File: src/rtl/sr_rx_if.sv
// rtl/sr_rx_if.sv - decoded-word output handshake between sr_rx and its consumer
//   data_out   : head-of-FIFO data word (master drives)
//   data_valid : FIFO non-empty (master drives)
//   data_ready : consumer accepts data_out this cycle (slave drives)
interface sr_rx_if;
  logic [7:0] data_out;
  logic       data_valid;
  logic       data_ready;

  modport master (output data_out, output data_valid, input data_ready);
  modport slave  (input data_out, input data_valid, output data_ready);
endinterface

File: src/rtl/sr_rx.sv
// rtl/sr_rx.sv - LED shift-register stream receiver: word reassembly, frame decode, output FIFO
//   clk_200   : 200 MHz logic clock
//   ar        : asynchronous reset, active-high
//   sr_clk_in : serial shift clock from the driver (asynchronous)
//   r_clk_in  : latch clock from the driver (asynchronous)
//   ser_in    : serial data from the driver, LSB first (asynchronous)
//   out_if    : data_out / data_valid / data_ready word stream
//   locked    : frame decoder aligned on a 0x00 reset word
//   frame_err : one-cycle pulse on a protocol violation or a short word
//   overflow  : sticky, a data word was dropped on a full FIFO
module sr_rx #(
  parameter int SYNC_STAGES = 2,
  parameter int FIFO_DEPTH  = 4
) (
  input  logic     clk_200,
  input  logic     ar,
  input  logic     sr_clk_in,
  input  logic     r_clk_in,
  input  logic     ser_in,
  sr_rx_if.master  out_if,
  output logic     locked,
  output logic     frame_err,
  output logic     overflow
);

  localparam int AW = $clog2(FIFO_DEPTH);

  typedef enum logic [1:0] {HUNT, RST, MARK, POST} state_t;

  logic [SYNC_STAGES-1:0] sr_sync, r_sync, ser_sync;
  logic                   sr_prev, r_prev;
  logic                   sr_rise_q, r_rise_q, ser_q;

  logic [7:0] shreg, shreg_nx, word;
  logic [3:0] bit_cnt, cnt_nx;
  logic       word_evt, short_q;

  state_t     state;
  logic       push;
  logic [7:0] push_data;

  logic [7:0]  mem [FIFO_DEPTH];
  logic [AW:0] wr_ptr, rd_ptr, wr_nx, rd_nx;
  logic        pop, full, accept;

  // All three inputs share one synchronizer depth so their relative timing
  // survives; the rise pulses and data are re-registered together.
  always_ff @(posedge clk_200 or posedge ar) begin
    if (ar) begin
      sr_sync   <= '0;
      r_sync    <= '0;
      ser_sync  <= '0;
      sr_prev   <= 1'b0;
      r_prev    <= 1'b0;
      sr_rise_q <= 1'b0;
      r_rise_q  <= 1'b0;
      ser_q     <= 1'b0;
    end else begin
      sr_sync   <= {sr_sync[SYNC_STAGES-2:0], sr_clk_in};
      r_sync    <= {r_sync[SYNC_STAGES-2:0], r_clk_in};
      ser_sync  <= {ser_sync[SYNC_STAGES-2:0], ser_in};
      sr_prev   <= sr_sync[SYNC_STAGES-1];
      r_prev    <= r_sync[SYNC_STAGES-1];
      sr_rise_q <= sr_sync[SYNC_STAGES-1] & ~sr_prev;
      r_rise_q  <= r_sync[SYNC_STAGES-1] & ~r_prev;
      ser_q     <= ser_sync[SYNC_STAGES-1];
    end
  end

  // Shift view is computed first so a latch in the same cycle sees it.
  always_comb begin
    shreg_nx = shreg;
    cnt_nx   = bit_cnt;
    if (sr_rise_q) begin
      shreg_nx = {ser_q, shreg[7:1]};
      if (bit_cnt != 4'd15)
        cnt_nx = bit_cnt + 4'd1;
    end
  end

  always_ff @(posedge clk_200 or posedge ar) begin
    if (ar) begin
      shreg    <= '0;
      bit_cnt  <= '0;
      word     <= '0;
      word_evt <= 1'b0;
      short_q  <= 1'b0;
    end else begin
      shreg    <= shreg_nx;
      word_evt <= r_rise_q && (cnt_nx >= 4'd8);
      short_q  <= r_rise_q && (cnt_nx < 4'd8);
      bit_cnt  <= r_rise_q ? 4'd0 : cnt_nx;
      if (r_rise_q)
        word <= shreg_nx;
    end
  end

  always_ff @(posedge clk_200 or posedge ar) begin
    if (ar) begin
      state     <= HUNT;
      locked    <= 1'b0;
      frame_err <= 1'b0;
      push      <= 1'b0;
      push_data <= '0;
    end else begin
      push      <= 1'b0;
      frame_err <= short_q;
      if (word_evt) begin
        case (state)
          HUNT: if (word == 8'h00) begin
            state  <= RST;
            locked <= 1'b1;
          end
          RST: if (word == 8'hFF) begin
            state <= MARK;
          end else if (word != 8'h00) begin
            state     <= HUNT;
            frame_err <= 1'b1;
            locked    <= 1'b0;
          end
          MARK: begin
            push      <= 1'b1;
            push_data <= word;
            state     <= POST;
          end
          default: if (word == 8'h00) begin
            state <= RST;
          end else begin
            state     <= HUNT;
            frame_err <= 1'b1;
            locked    <= 1'b0;
          end
        endcase
      end
    end
  end

  // A pop in the same cycle frees the slot a push at full needs.
  always_comb begin
    pop    = out_if.data_valid && out_if.data_ready;
    full   = (wr_ptr[AW] != rd_ptr[AW]) && (wr_ptr[AW-1:0] == rd_ptr[AW-1:0]);
    accept = push && (!full || pop);
    wr_nx  = wr_ptr + {{AW{1'b0}}, accept};
    rd_nx  = rd_ptr + {{AW{1'b0}}, pop};
  end

  always_ff @(posedge clk_200) begin
    if (accept)
      mem[wr_ptr[AW-1:0]] <= push_data;
  end

  // data_valid/data_out are registered from the post-update pointers; a word
  // written into the next head slot is forwarded directly.
  always_ff @(posedge clk_200 or posedge ar) begin
    if (ar) begin
      wr_ptr            <= '0;
      rd_ptr            <= '0;
      out_if.data_valid <= 1'b0;
      out_if.data_out   <= '0;
      overflow          <= 1'b0;
    end else begin
      wr_ptr            <= wr_nx;
      rd_ptr            <= rd_nx;
      out_if.data_valid <= (wr_nx != rd_nx);
      if (wr_nx != rd_nx) begin
        if (accept && (wr_ptr[AW-1:0] == rd_nx[AW-1:0]))
          out_if.data_out <= push_data;
        else
          out_if.data_out <= mem[rd_nx[AW-1:0]];
      end
      if (push && full && !pop)
        overflow <= 1'b1;
    end
  end

endmodule

File: src/flat_wrapper.sv
// flat-port wrapper written by rule: the top's interface ports become plain ports
module sr_rx_flat 
#(
  parameter int SYNC_STAGES = 2,
  parameter int FIFO_DEPTH  = 4
)
  (clk_200, ar, sr_clk_in, r_clk_in, ser_in, locked, frame_err, overflow, out_if_data_out, out_if_data_valid, out_if_data_ready);
  sr_rx_if out_if_i ();
  input  logic clk_200;
  input  logic ar;
  input  logic sr_clk_in;
  input  logic r_clk_in;
  input  logic ser_in;
  output logic locked;
  output logic frame_err;
  output logic overflow;
  output wire logic [$bits(out_if_i.data_out)-1:0] out_if_data_out;
  output wire logic [$bits(out_if_i.data_valid)-1:0] out_if_data_valid;
  input wire logic [$bits(out_if_i.data_ready)-1:0] out_if_data_ready;
  assign out_if_data_out = out_if_i.data_out;
  assign out_if_data_valid = out_if_i.data_valid;
  assign out_if_i.data_ready = out_if_data_ready;
  sr_rx #(.SYNC_STAGES(SYNC_STAGES), .FIFO_DEPTH(FIFO_DEPTH)) u_core (.clk_200(clk_200), .ar(ar), .sr_clk_in(sr_clk_in), .r_clk_in(r_clk_in), .ser_in(ser_in), .out_if(out_if_i), .locked(locked), .frame_err(frame_err), .overflow(overflow));
endmodule
File: config.mk
export PLATFORM = asap7
export DESIGN_NAME = sr_rx_flat
export DESIGN_NICKNAME = d
export VERILOG_FILES = /design/src/rtl/sr_rx_if.sv /design/src/rtl/sr_rx.sv /design/src/flat_wrapper.sv
export SDC_FILE = /design/constraint.sdc
export NUM_CORES = 1
export LEC_CHECK = 0
export ABC_AREA = 1
export ABC_CLOCK_PERIOD_IN_PS = 697
export BUFFER_PORTS_ARGS = -buffer_cell BUFx3_ASAP7_75t_R
export CAP_MARGIN = 20
export CORE_AREA = 1 1 13.6 13.8
export CORNER = TC
export DETAILED_ROUTE_END_ITERATION = 10
export DIE_AREA = 0 0 14.6 14.8
export GPL_ROUTABILITY_DRIVEN = 0
export SLEW_MARGIN = 15
export SYNTH_ARGS = -nofsm -noshare
export SYNTH_HDL_FRONTEND = slang
export SYNTH_SLANG_ARGS = --single-unit
File: constraint.sdc
# times in ps, capacitances in fF
create_clock -name clk_200 -period 697 [get_ports clk_200]
set_input_delay 209.1 -clock clk_200 [delete_from_list [all_inputs] [get_ports clk_200]]
set_output_delay 209.1 -clock clk_200 [all_outputs]
set_load 0.5 [all_outputs]
# Yosys cells after proc, flatten, opt, wreduce, memory -nomap -nowiden
# Memory sizes are Yosys's and may differ from the RTL's. A register that Yosys moved wholly into a read port is not among the register bits.
# Index checks and enable logic that the tools add are counted.
dict set report op_classes {
  add_sub_neg 3
  n_lt_le_gt_ge 2
  eq_ne 12
  n_mux 23
  n_bitwise 5
  n_reduce_logical 17
}
# op n
set ops {}
lappend ops {{$mux 1} 13}
lappend ops {{$mux 4} 3}
lappend ops {{$eq 8x8->1 const B} 1}
lappend ops {{$logic_not 8->1} 1}
lappend ops {{$mux 8} 1}
lappend ops {{$reduce_bool 8->1} 1}
lappend ops {{$logic_and 1x1->1} 7}
lappend ops {{$add 3x1->3} 2}
lappend ops {{$mux 2} 3}
lappend ops {{$pmux 2 s3} 1}
lappend ops {{$reduce_and 6->1} 1}
lappend ops {{$add 4x1->4 const B} 1}
lappend ops {{$ge 4x4->1 const B} 1}
lappend ops {{$lt 4x4->1 const B} 1}
lappend ops {{$ne 2x1->1 const B} 2}
lappend ops {{$ne 4x4->1 const B} 1}
lappend ops {{$ne 3x1->1 const B} 1}
lappend ops {{$ne 3x3->1} 1}
lappend ops {{$ne 3x3->1 const B} 1}
lappend ops {{$not 1->1} 3}
lappend ops {{$pmux 1 s3} 1}
lappend ops {{$reduce_and 3->1} 1}
lappend ops {{$and 1x1->1} 2}
lappend ops {{$eq 2x1->1 const B} 1}
lappend ops {{10 further kinds} 11}
dict set report word_totals {
  register_bits 54
  ramBits 32
  in_bits 6
  out_inout_bits 12
  elab_cells 85
  mem_count 1
}
# name depth width rd rd_clocked_by_memory_dff wr line_no
set mem_list {}
lappend mem_list {u_core.mem 4 8 1 1 1 sr_rx.sv:42} ;# logic [7:0] mem [FIFO_DEPTH];

# Depth between registers and ports, before layout
# Gate-level depths: netlist of the first run.
dict set report logic_depth {
  depth_word 7
  depth_mapped 12
  depth_no_buf 10
}

# Worst setup path after synthesis of the first run
# No wires, ideal clock.
dict set report synth_path {
  kind {input port to flip-flop}
  from {in out_if_data_ready}
  to {reg u_core.out_if.data_out[0] (netlist name)}
  setup_time_ps 23.4
  t_arrival_ps 446.0
  t_required_ps 673.6
  setup_slack_ps 227.7
  path_stages 10
  path_buffers 1
  cell_sequence {INVx2 > NOR2x1 > NAND2x2 > XOR2x2 > NOR3x1 > OAI21x1 > BUFx6f > AOI21x1 > NAND2x1 > NAND2x1}
}
dict set report synth_between {
  elab_chain_len 5
  elab_cells_between_ends 6
  classes_between {add/sub (2); eq/ne (1); reduce/logical (3)}
}
# element line_no
set synth_lines {}
lappend synth_lines {{from (decl)} flat_wrapper.sv:19} ;# input wire logic [$bits(out_if_i.data_ready)-1:0] out_if_data_ready;
lappend synth_lines {{$logic_and 1x1->1 (*)} sr_rx.sv:140} ;# pop = out_if.data_valid && out_if.data_ready;
lappend synth_lines {{$logic_or 1x1->1} sr_rx.sv:142} ;# accept = push && (!full || pop);
lappend synth_lines {{$logic_and 1x1->1} sr_rx.sv:142}
lappend synth_lines {{$add 3x1->3} sr_rx.sv:143} ;# wr_nx = wr_ptr + {{AW{1'b0}}, accept};
lappend synth_lines {{$ne 3x3->1} sr_rx.sv:165} ;# if (wr_nx != rd_nx) begin
# Mark *: on every way between the ends. The rest lies on a longest branch, timed or not.
# A chain may end at the register's enable or synchronous reset.

# Final worst setup path of the first run
dict set report layout_path {
  from {in out_if_data_ready}
  to {reg u_core.out_if.data_out[1] (netlist name)}
}
dict set report layout_between {
  elab_chain_len 5
  elab_cells_between_ends 6
  classes_between {add/sub (2); eq/ne (1); reduce/logical (3)}
}
# element line_no
set layout_lines {}
lappend layout_lines {{$logic_and 1x1->1 (*)} sr_rx.sv:140}
lappend layout_lines {{$logic_or 1x1->1} sr_rx.sv:142}
lappend layout_lines {{$logic_and 1x1->1} sr_rx.sv:142}
lappend layout_lines {{$add 3x1->3} sr_rx.sv:143}
lappend layout_lines {{$ne 3x3->1} sr_rx.sv:165}
# Marked as above.

==> impl_metrics.ini, run 1 <==
[place]
io_buffers = 17
dp_hpwl_um = 789

[pwr]
cellLeakagePower_uw = 0.0528
power-per-cell-area_nw_per_um2 = 6840
p_total_uw = 528
comb_power_share = 0.482
pwr-share-clk = 0.186
worst_ir_drop_vdd_mv = 1.95
total_switching_power_uw = 219
power.share.sequential = 0.333
power.internal_uw = 309
swShare = 0.416

[synth]
synthDominantAreaCellType = DFFASRHQNx1_ASAP7_75t_R
synth.cells.most_frequent = DFFASRHQNx1_ASAP7_75t_R, NOR2x1_ASAP7_75t_R, INVx1_ASAP7_75t_R, AO21x1_ASAP7_75t_R, NAND2x1_ASAP7_75t_R
post_synth_num_cell_types = 30
yosys-top-cells-area = DFFASRHQNx1_ASAP7_75t_R, DFFHQNx1_ASAP7_75t_R, NOR2x1_ASAP7_75t_R
ys_async_sr_fraction = 0.660
seq_total_area_yosys = 0.469
synth-main-ff-cell = DFFASRHQNx1_ASAP7_75t_R
synth.ff_latch_count = 94
synth_top_area_frac = 0.335
avgSynthCellArea_um2 = 0.143
syn-cell-area_um2 = 70.1
post_synth_inst_count = 490
ys.warnings.count = 1

[detailed_routing]
routed-via-count = 4087
wl_m4_um = 59
detail_route.wirelength_um = 1110
detail_route.vias_per_cell = 6.19
ant_nets = 0
m2Wirelength_um = 432
m3WireLength_um = 590
wl_per_cell_um = 1.68
drc = 0
dr.pass1.iters = 3
number_of_drc_markers_after_the_initial_detailed_route_iteration = 49

[floorplanning]
die_height_um = 14.8
row_count = 47
initial_cell_density_of_the_core = 0.441
dieArea_um2 = 216
design.core.area_um2 = 159
die-width_um = 14.6
pin_count = 18

[min_path]
hold_class = reg -> reg
holdCritStartpoint = u_core.ser_sync[1]$_DFF_PP0_

[sta]
relative_slew_slack = 0.396
layout_worst_path_cycle_share = 0.733
final_max_tran_viols = 0
fin_tns_setup_ps = 0
final_hold_violations = 0
worst_slew_pin_slew_ps = 193
setup_viols_final = 0
finalClockSkew_ps = 5.54
grt_setup_unrepaired = no
clock.fmax_mhz = 1960
post-route-min-period_ps = 511
hold-worst-slack_ps = 42.9

[global_routing]
first_global_vias = 3887
maximum_number_of_pins_on_one_net_before_global_route_repair = 33
grt_first_pass_wirelength_um = 1830
grt.overflow.total = 0
grtUsageTotal = 0.0674

[run]
drv.max_cap_violation_count = 0

[setup_path]
worstReg2RegStart = u_core.rd_ptr[0]$_DFF_PP0_
worst_ep_required_time_ps = 754
critical_path_type = in -> reg
cp.arrival_ps = 568
end_kind = flip-flop
worst-path-max-fanout = 17
crit_path_start = out_if_data_ready
start_kind = input pin

[finish]
layout-drive-gt1-share = 0.140
area_growth_pct = 10.2
nets = 567
fillers = 803
diodes = 0
multi_input_area_um2 = 32.5
register_cell_area_after_layout_um2 = 32.8

[run_status]
run_status = finished, final reports clean

[clocking]
cts.root.buffer_cell = BUFx4_ASAP7_75t_R
clkTransAtPathRegs_ps = 25
postCtsHoldBufs = 0
worstSkewPairLatency_ps = 66
cts_buffer_depth = 2
cts_setup_buffers = 0
post_cts_resize_count = 0
clock-sinks = 94
tritoncts = built
htree_levels = 3
cts_buffers = 9
==> final timing paths <==
path                                                          to  slack [ps]  cells after the start
min in group asynchronous             u_core.rd_ptr[0]$_DFF_PP0_         168                      2
max in group asynchronous  u_core.out_if.data_out[1]$_DFFE_PP0P_         409                      3
max                        u_core.out_if.data_out[1]$_DFFE_PP0P_         186                     10
min                                       u_core.ser_q$_DFF_PP0_          43                      1
min reg2reg                               u_core.ser_q$_DFF_PP0_          43                      1
max reg2reg                u_core.out_if.data_out[1]$_DFFE_PP0P_         264                      8
==> flip-flops by register name, indices dropped and copies added, names as in the netlist, 2 cells and up <==
name	count
u_core.bit_cnt	4
u_core.state	2
u_core.shreg	8
u_core.r_sync	2
u_core.ser_sync	2
u_core.mem	32
u_core.push_data	8
u_core.wr_ptr	3
u_core.out_if.data_out	8
u_core.rd_ptr	3
u_core.word	8
u_core.sr_sync	2
==> power by group through the flow <==
stage / sequential [uW] / clock, uW / combinational [uW]
2_1_floorplan: 179 / 0 / 228
3_3_place_gp: 180 / 0 / 255
3_5_place_dp: 181 / 0 / 257
4_1_cts: 176 / 100 / 258
5_1_grt: 177 / 106 / 270
6_report: 176 / 98.0 / 254
==> through the flow <==
stage / utilization / area [um^2] / worst slack, ps / std cells
after global placement: 0.474 / 75.4 / 128 / 644
after CTS: 0.486 / 77.2 / 188 / 660
after detailed placement: 0.474 / 75.4 / 120 / 644
final: 0.486 / 77.2 / 186 / 660
after floorplan: - / 72.7 / 228 / 551
after global routing: 0.486 / 77.2 / 174 / 660
==> worst max-delay path, cell delays in order <==
cell and delay [ps]:
BUFx3_ASAP7_75t_R 19, INVx2_ASAP7_75t_R 9, NOR2x1_ASAP7_75t_R 18, NAND2x2_ASAP7_75t_R 54, XOR2x2_ASAP7_75t_R 64, NOR3x1_ASAP7_75t_R 28
OAI21x1_ASAP7_75t_R 59, AOI21x1_ASAP7_75t_R 62, NAND2x1_ASAP7_75t_R 28, NAND2x1_ASAP7_75t_R 11
==> routing by layer <==
| layer | global-route usage | vias up | part of all wire |
|---|---|---|---|
| M1 | - | 1631 | - |
| M2 | 0.144 | 2301 | 0.39 |
| M3 | 0.142 | 130 | 0.53 |
| M4 | 0.0161 | 25 | 0.053 |
| M5 | 0.0251 | 0 | 0.024 |
| M6 | 0 | 0 | 0 |
| M7 | 0 | - | 0 |
==> cell families after synthesis <==
logic type             after synthesis  share of synthesized area
XOR/XNOR                            14                     0.0327
AND/OR/NAND/NOR                    173                      0.250
flip-flops                          94                      0.469
AO/OA/AOI/OAI                      124                      0.182
buffers and inverters               84                     0.0666
other                                1                   0.000624
==> layout make-up <==
| class | count | area share |
|---|---|---|
| clock buffers | 15 | 0.0234 |
| well taps | 94 | 0.0355 |
| inverters | 63 | 0.0363 |
| flip-flops and latches | 94 | 0.425 |
| clock inverters | 1 | 0.000566 |
| tie cells | 62 | 0.0351 |
| repair buffers | 20 | 0.0227 |
| multi-input cells | 311 | 0.421 |
==> cell usage in the layout (no fill, tap or decap), types with 3 or more instances in the layout <==
master	count
NOR2x1_ASAP7_75t_R	62
DFFASRHQNx1_ASAP7_75t_R	62
TIEHIx1_ASAP7_75t_R	62
INVx1_ASAP7_75t_R	61
AO21x1_ASAP7_75t_R	57
NAND2x1_ASAP7_75t_R	53
OAI21x1_ASAP7_75t_R	34
DFFHQNx1_ASAP7_75t_R	32
AOI21x1_ASAP7_75t_R	24
BUFx3_ASAP7_75t_R	20
NOR3x1_ASAP7_75t_R	19
AND2x2_ASAP7_75t_R	18
NAND3x1_ASAP7_75t_R	10
XOR2x2_ASAP7_75t_R	9
BUFx4_ASAP7_75t_R	9
OA21x2_ASAP7_75t_R	6
INVx2_ASAP7_75t_R	3
NAND2x2_ASAP7_75t_R	3
AND4x1_ASAP7_75t_R	3
BUFx2_ASAP7_75t_R	3
Power figures use the tool's default switching activity.
==> inputs of run 2 (changes only) <==
--- a/config.mk
+++ b/config.mk
@@ -5,14 +5,14 @@
 export SDC_FILE = /design/constraint.sdc
 export NUM_CORES = 1
 export LEC_CHECK = 0
-export ABC_AREA = 1
-export ABC_CLOCK_PERIOD_IN_PS = 697
+export ABC_AREA = 0
+export ABC_CLOCK_PERIOD_IN_PS = 501
 export BUFFER_PORTS_ARGS = -buffer_cell BUFx3_ASAP7_75t_R
 export CAP_MARGIN = 20
-export CORE_AREA = 1 1 13.6 13.8
+export CORE_AREA = 1 1 13.2 13.4
 export CORNER = TC
 export DETAILED_ROUTE_END_ITERATION = 10
-export DIE_AREA = 0 0 14.6 14.8
+export DIE_AREA = 0 0 14.2 14.4
 export GPL_ROUTABILITY_DRIVEN = 0
 export SLEW_MARGIN = 15
 export SYNTH_ARGS = -nofsm -noshare
==> constraint.sdc (replaced) <==
# times in ps, capacitances in fF
create_clock -name clk_200 -period 501 [get_ports clk_200]
set_input_delay 150.3 -clock clk_200 [delete_from_list [all_inputs] [get_ports clk_200]]
set_output_delay 150.3 -clock clk_200 [all_outputs]
set_load 0.5 [all_outputs]
==> impl_metrics.ini, run 2 <==
[run_status]
run_status = finished, final reports clean

[pwr]
power-per-cell-area_nw_per_um2 = 8370
p_total_uw = 604
cellLeakagePower_uw = 0.0550
worst_ir_drop_vdd_mv = 2.11

[global_routing]
maximum_number_of_pins_on_one_net_before_global_route_repair = 37
grt_first_pass_wirelength_um = 1840
grtUsageTotal = 0.0715
first_global_vias = 3702
grt.overflow.total = 0

[synth]
synth.ff_latch_count = 94
syn-cell-area_um2 = 65.3
avgSynthCellArea_um2 = 0.151
synth_top_area_frac = 0.360
yosysMostFrequentCell = DFFASRHQNx1_ASAP7_75t_R
synth-main-ff-cell = DFFASRHQNx1_ASAP7_75t_R
seq_total_area_yosys = 0.503
synthDominantAreaCellType = DFFASRHQNx1_ASAP7_75t_R
post_synth_num_cell_types = 39
ys.warnings.count = 1
ys_async_sr_fraction = 0.660
yosys-top-cells-area = DFFASRHQNx1_ASAP7_75t_R, DFFHQNx1_ASAP7_75t_R, AOI21x1_ASAP7_75t_R
post_synth_inst_count = 432
synth.cells.most_frequent = DFFASRHQNx1_ASAP7_75t_R, INVx1_ASAP7_75t_R, AND2x2_ASAP7_75t_R, OA21x2_ASAP7_75t_R, AO21x1_ASAP7_75t_R

[place]
io_buffers = 17
dpl.cell_count = 583
detailedPlace.worstSlack_ps = 62.3
dp_hpwl_um = 828

[finish]
stdcell_count = 599
layout-drive-gt1-share = 0.295
area_growth_pct = 10.6
diodes = 0
final_cell_mix = DFFASRHQNx1_ASAP7_75t_R, TIEHIx1_ASAP7_75t_R, INVx1_ASAP7_75t_R
largest_register_ffs = 32
nets = 510

[setup_path]
timing.critical_path.slowest_stage_cell = OA21x2_ASAP7_75t_R
cp.arrival_ps = 414
crit_path_cell_trace = BUFx3 -> INVx3 -> OA21x2 -> OR3x1 -> AO221x1 -> OA211x2 -> AO21x1 -> OAI21x1
cp.buffers_inverters = 2
end_kind = flip-flop
start_kind = input pin
worst_path_largest_cell_delay_ps = 50
worst-path-max-fanout = 19
worst_ep_required_time_ps = 546
crit_family = compound AO/OA/AOI/OAI gates
critical_path_type = in -> reg

[detailed_routing]
detail_route.wirelength_um = 1130
drc = 0
detail_route.vias_per_cell = 6.44
routed-via-count = 3860
dr.pass1.iters = 3
ant_nets = 0
number_of_drc_markers_after_the_initial_detailed_route_iteration = 87
wl_per_cell_um = 1.89

[clocking]
cts_setup_buffers = 0
postCtsHoldBufs = 0
tritoncts = built
htree_levels = 3
clock-sinks = 94
clkTransAtPathRegs_ps = 27
post_cts_resize_count = 0
cts_buffers = 9
cts.root.buffer_cell = BUFx4_ASAP7_75t_R
worstSkewPairLatency_ps = 65
cts_buffer_depth = 2

[sta]
final_hold_violations = 0
setup_viols_final = 0
fin_tns_setup_ps = 0
post-route-min-period_ps = 370
layout_worst_path_cycle_share = 0.738
final.setup.worst_slack_ps = 131
final_max_tran_viols = 0
relative_slew_slack = 0.466
clock.fmax_mhz = 2710
hold-worst-slack_ps = 46.3
worst_slew_pin_slew_ps = 171
finalClockSkew_ps = 4.48
grt_setup_unrepaired = no

[floorplanning]
pin_count = 18
dieArea_um2 = 204
design.core.area_um2 = 148
row_count = 45
die-width_um = 14.2
initial_cell_density_of_the_core = 0.442
die_height_um = 14.4

[run]
drv.max_cap_violation_count = 0

[min_path]
hold_class = reg -> reg
[run 2: changes by cell type after synthesis, moves of 12 or more]
| cell | change |
|---|---|
| OA21x2_ASAP7_75t_R | +31 |
| NOR2x1_ASAP7_75t_R | -51 |
| AO21x1_ASAP7_75t_R | -22 |
| AND2x2_ASAP7_75t_R | +22 |
| NAND2x1_ASAP7_75t_R | -31 |
| OR3x1_ASAP7_75t_R | +20 |
| NOR3x1_ASAP7_75t_R | -19 |
| OAI21x1_ASAP7_75t_R | -23 |
| INVx1_ASAP7_75t_R | -12 |
[run 2: worst paths after layout]
check	start	endpoint	slack, ps	depth (start not counted)
min in group asynchronous	ar	u_core.overflow$_DFFE_PP0P_	117	2
hold / removal	u_core.ser_sync[1]$_DFF_PP0_	u_core.ser_q$_DFF_PP0_	46	1
setup reg to reg	u_core.wr_ptr[0]$_DFF_PP0_	u_core.out_if.data_out[3]$_DFFE_PP0P_	134	7
hold reg to reg	u_core.ser_sync[1]$_DFF_PP0_	u_core.ser_q$_DFF_PP0_	46	1
max in group asynchronous	ar	u_core.word[0]$_DFFE_PP0P_	283	3
setup / recovery	out_if_data_ready	u_core.out_if.data_out[3]$_DFFE_PP0P_	131	8
[run 2: where the power goes]
part | switching [uW] | total (uW) | internal (uW) | leakage, uW
clock | 69.3 | 124 | 54.5 | 0.00192
combinational | 115 | 229 | 114 | 0.0354
sequential | 23.4 | 252 | 228 | 0.0177
[run 2: routing by layer]
layer	global-route usage	wire, um	share of wire
M2	0.157	437	0.39
M3	0.154	615	0.54
M4	0.0150	58	0.051
M5	0.0206	21	0.019
M6	0	0	0
M7	0	0	0
[run 2: final cells by class]
| type | instances | area, um^2 |
|---|---|---|
| flip-flops and latches | 94 | 32.8 |
| tie cells | 62 | 2.71 |
| repair buffers | 19 | 1.72 |
| clock inverters | 1 | 0.0729 |
| inverters | 53 | 2.42 |
| clock buffers | 15 | 1.56 |
| fillers | 756 | 75.4 |
| well taps | 90 | 2.62 |
| multi-input cells | 265 | 28.2 |
[run 2: metrics by stage]
step | instance area, um^2 | util
floorplan | 67.9 | -
global placement | 70.6 | 0.478
detailed placement | 70.6 | 0.478
CTS | 72.2 | 0.489
global route | 72.2 | 0.489
finish | 72.2 | 0.489
[run 2: cell families after synthesis]
kind of cell    share of synthesized area
xor+xnor                           0.0203
compound gates                      0.251
flops                               0.503
other cells                      0.000670
simple gates                        0.161
buf+inv                            0.0637
==> inputs of run 3 (changes only) <==
--- a/config.mk
+++ b/config.mk
@@ -6,7 +6,7 @@
 export NUM_CORES = 1
 export LEC_CHECK = 0
 export ABC_AREA = 0
-export ABC_CLOCK_PERIOD_IN_PS = 501
+export ABC_CLOCK_PERIOD_IN_PS = 335
 export BUFFER_PORTS_ARGS = -buffer_cell BUFx3_ASAP7_75t_R
 export CAP_MARGIN = 20
 export CORE_AREA = 1 1 13.2 13.4
==> constraint.sdc (replaced) <==
# times in ps, capacitances in fF
create_clock -name clk_200 -period 335 [get_ports clk_200]
set_input_delay 100.5 -clock clk_200 [delete_from_list [all_inputs] [get_ports clk_200]]
set_output_delay 100.5 -clock clk_200 [all_outputs]
set_load 0.5 [all_outputs]
==> impl_metrics.ini, run 3 (synthesized netlist as in run 2, its figures left out) <==
[run_status]
run_status = complete, but fails checks
violations = setup timing

[sta]
relative_slew_slack = 0.562
post-route-min-period_ps = 336
clock.fmax_mhz = 2980
grt_setup_unrepaired = yes
worst_slew_pin_slew_ps = 140
final_max_tran_viols = 0
setup_viols_final = 3
final_hold_violations = 0
final.setup.worst_slack_ps = -1.04
layout_worst_path_cycle_share = 1.00
finalClockSkew_ps = 5.80
hold-worst-slack_ps = 27.3

[finish]
area_growth_pct = 16.7
largest_register_ffs = 32
stdcell_count = 631
multi_input_area_um2 = 28.8
diodes = 0
final_cell_mix = DFFASRHQNx1_ASAP7_75t_R, TIEHIx1_ASAP7_75t_R, INVx1_ASAP7_75t_R
register_cell_area_after_layout_um2 = 32.8
layout-drive-gt1-share = 0.336
finish.utilization = 0.516
fillers = 747
nets = 542

[setup_path]
crit_path_cell_trace = BUFx6f -> XOR2x1 -> AO21x1 -> OA211x2 -> XNOR2x1 -> OA222x2 -> OR3x1 -> OAI21x1
cp.buffers_inverters = 1
crit_family = compound AO/OA/AOI/OAI gates
critical_path_type = reg -> reg
start_kind = flip-flop
end_kind = flip-flop
cp.arrival_ps = 386
worst_ep_required_time_ps = 385
worst_path_largest_cell_delay_ps = 76
timing.critical_path.slowest_stage_cell = DFFASRHQNx1_ASAP7_75t_R
worst-path-max-fanout = 5

[detailed_routing]
wl_m4_um = 69
m2Wirelength_um = 463
dr.pass1.iters = 4
m3WireLength_um = 584
ant_nets = 0
wl_per_cell_um = 1.81
drc = 0
number_of_drc_markers_after_the_initial_detailed_route_iteration = 112
routed-via-count = 4127
detail_route.vias_per_cell = 6.54
highest_layer = M5
detail_route.wirelength_um = 1140

[global_routing]
grt_first_pass_wirelength_um = 1830
grtUsageTotal = 0.0703
first_global_vias = 3714
maximum_number_of_pins_on_one_net_before_global_route_repair = 63
grt.overflow.total = 0

[pwr]
power-per-cell-area_nw_per_um2 = 13200
cellLeakagePower_uw = 0.0610
worst_ir_drop_vdd_mv = 3.84

[floorplanning]
dieArea_um2 = 204
die_height_um = 14.4
row_count = 45
die-width_um = 14.2
pin_count = 18
initial_cell_density_of_the_core = 0.442
design.core.area_um2 = 148

[clocking]
clkTransAtPathRegs_ps = 31
clock-sinks = 94
cts.root.buffer_cell = BUFx4_ASAP7_75t_R
tritoncts = built
worstSkewPairLatency_ps = 67
htree_levels = 3
cts_buffer_depth = 2
postCtsHoldBufs = 0
cts_buffers = 9

[place]
dpl.cell_count = 610
io_buffers = 17
dp_hpwl_um = 820

[run]
drv.max_cap_violation_count = 0

[min_path]
hold_class = in -> reg
## run 3: repair_timing
item	CTS	global route
endpoints found under the setup margin	8	16
gates cloned	2	1
pin swaps	2	8
gates resized for setup	0	4
setup buffers	0	2
## run 3: final timing paths
kind                                                  start                                     to  slack (ps)  cells after the start
worst min register to register  u_core.sr_sync[0]$_DFF_PP0_            u_core.sr_sync[1]$_DFF_PP0_          46                      1
worst max-delay path             u_core.rd_ptr[0]$_DFF_PP0_  u_core.out_if.data_out[3]$_DFFE_PP0P_          -1                      8
worst min-delay path                              sr_clk_in            u_core.sr_sync[0]$_DFF_PP0_          27                      1
min in group asynchronous                                ar           u_core.ser_sync[1]$_DFF_PP0_          58                      3
worst max register to register   u_core.rd_ptr[0]$_DFF_PP0_  u_core.out_if.data_out[3]$_DFFE_PP0P_          -1                      8
max in group asynchronous                                ar        u_core.push_data[6]$_DFFE_PP0P_         236                      3
## run 3: through the flow
stage               area, um^2  setup WS [ps]  setup TNS (ps)  total power, uW
floorplan                 68.1          -12.0           -97.4              698
global placement          73.3          -24.4            -289              784
detailed placement        73.3          -28.9            -356              787
CTS                       75.7          0.428               0              999
global route              76.2          -5.00           -28.3             1040
finish                    76.2          -1.04           -2.79             1010
## run 3: layout make-up
type / instances / area share
clock buffer: 12 / 0.0197
clock inverter: 4 / 0.00804
inverter: 53 / 0.0322
multi-input combinational: 268 / 0.378
sequential: 94 / 0.431
tap: 90 / 0.0344
tie: 62 / 0.0356
timing repair buffer: 48 / 0.0609
## run 3: per-layer routing
layer | GRT usage | up-vias
M6 | 0 | 0
M7 | 0 | -
M4 | 0.0184 | 23
M2 | 0.164 | 2370
M5 | 0.0198 | 0
M3 | 0.141 | 146
M1 | - | 1588
## run 3: report_power, final
group	switching, uW	total [uW]	internal, uW
Sequential	30.2	371	341
Clock	118	209	90.9
Combinational	209	429	220
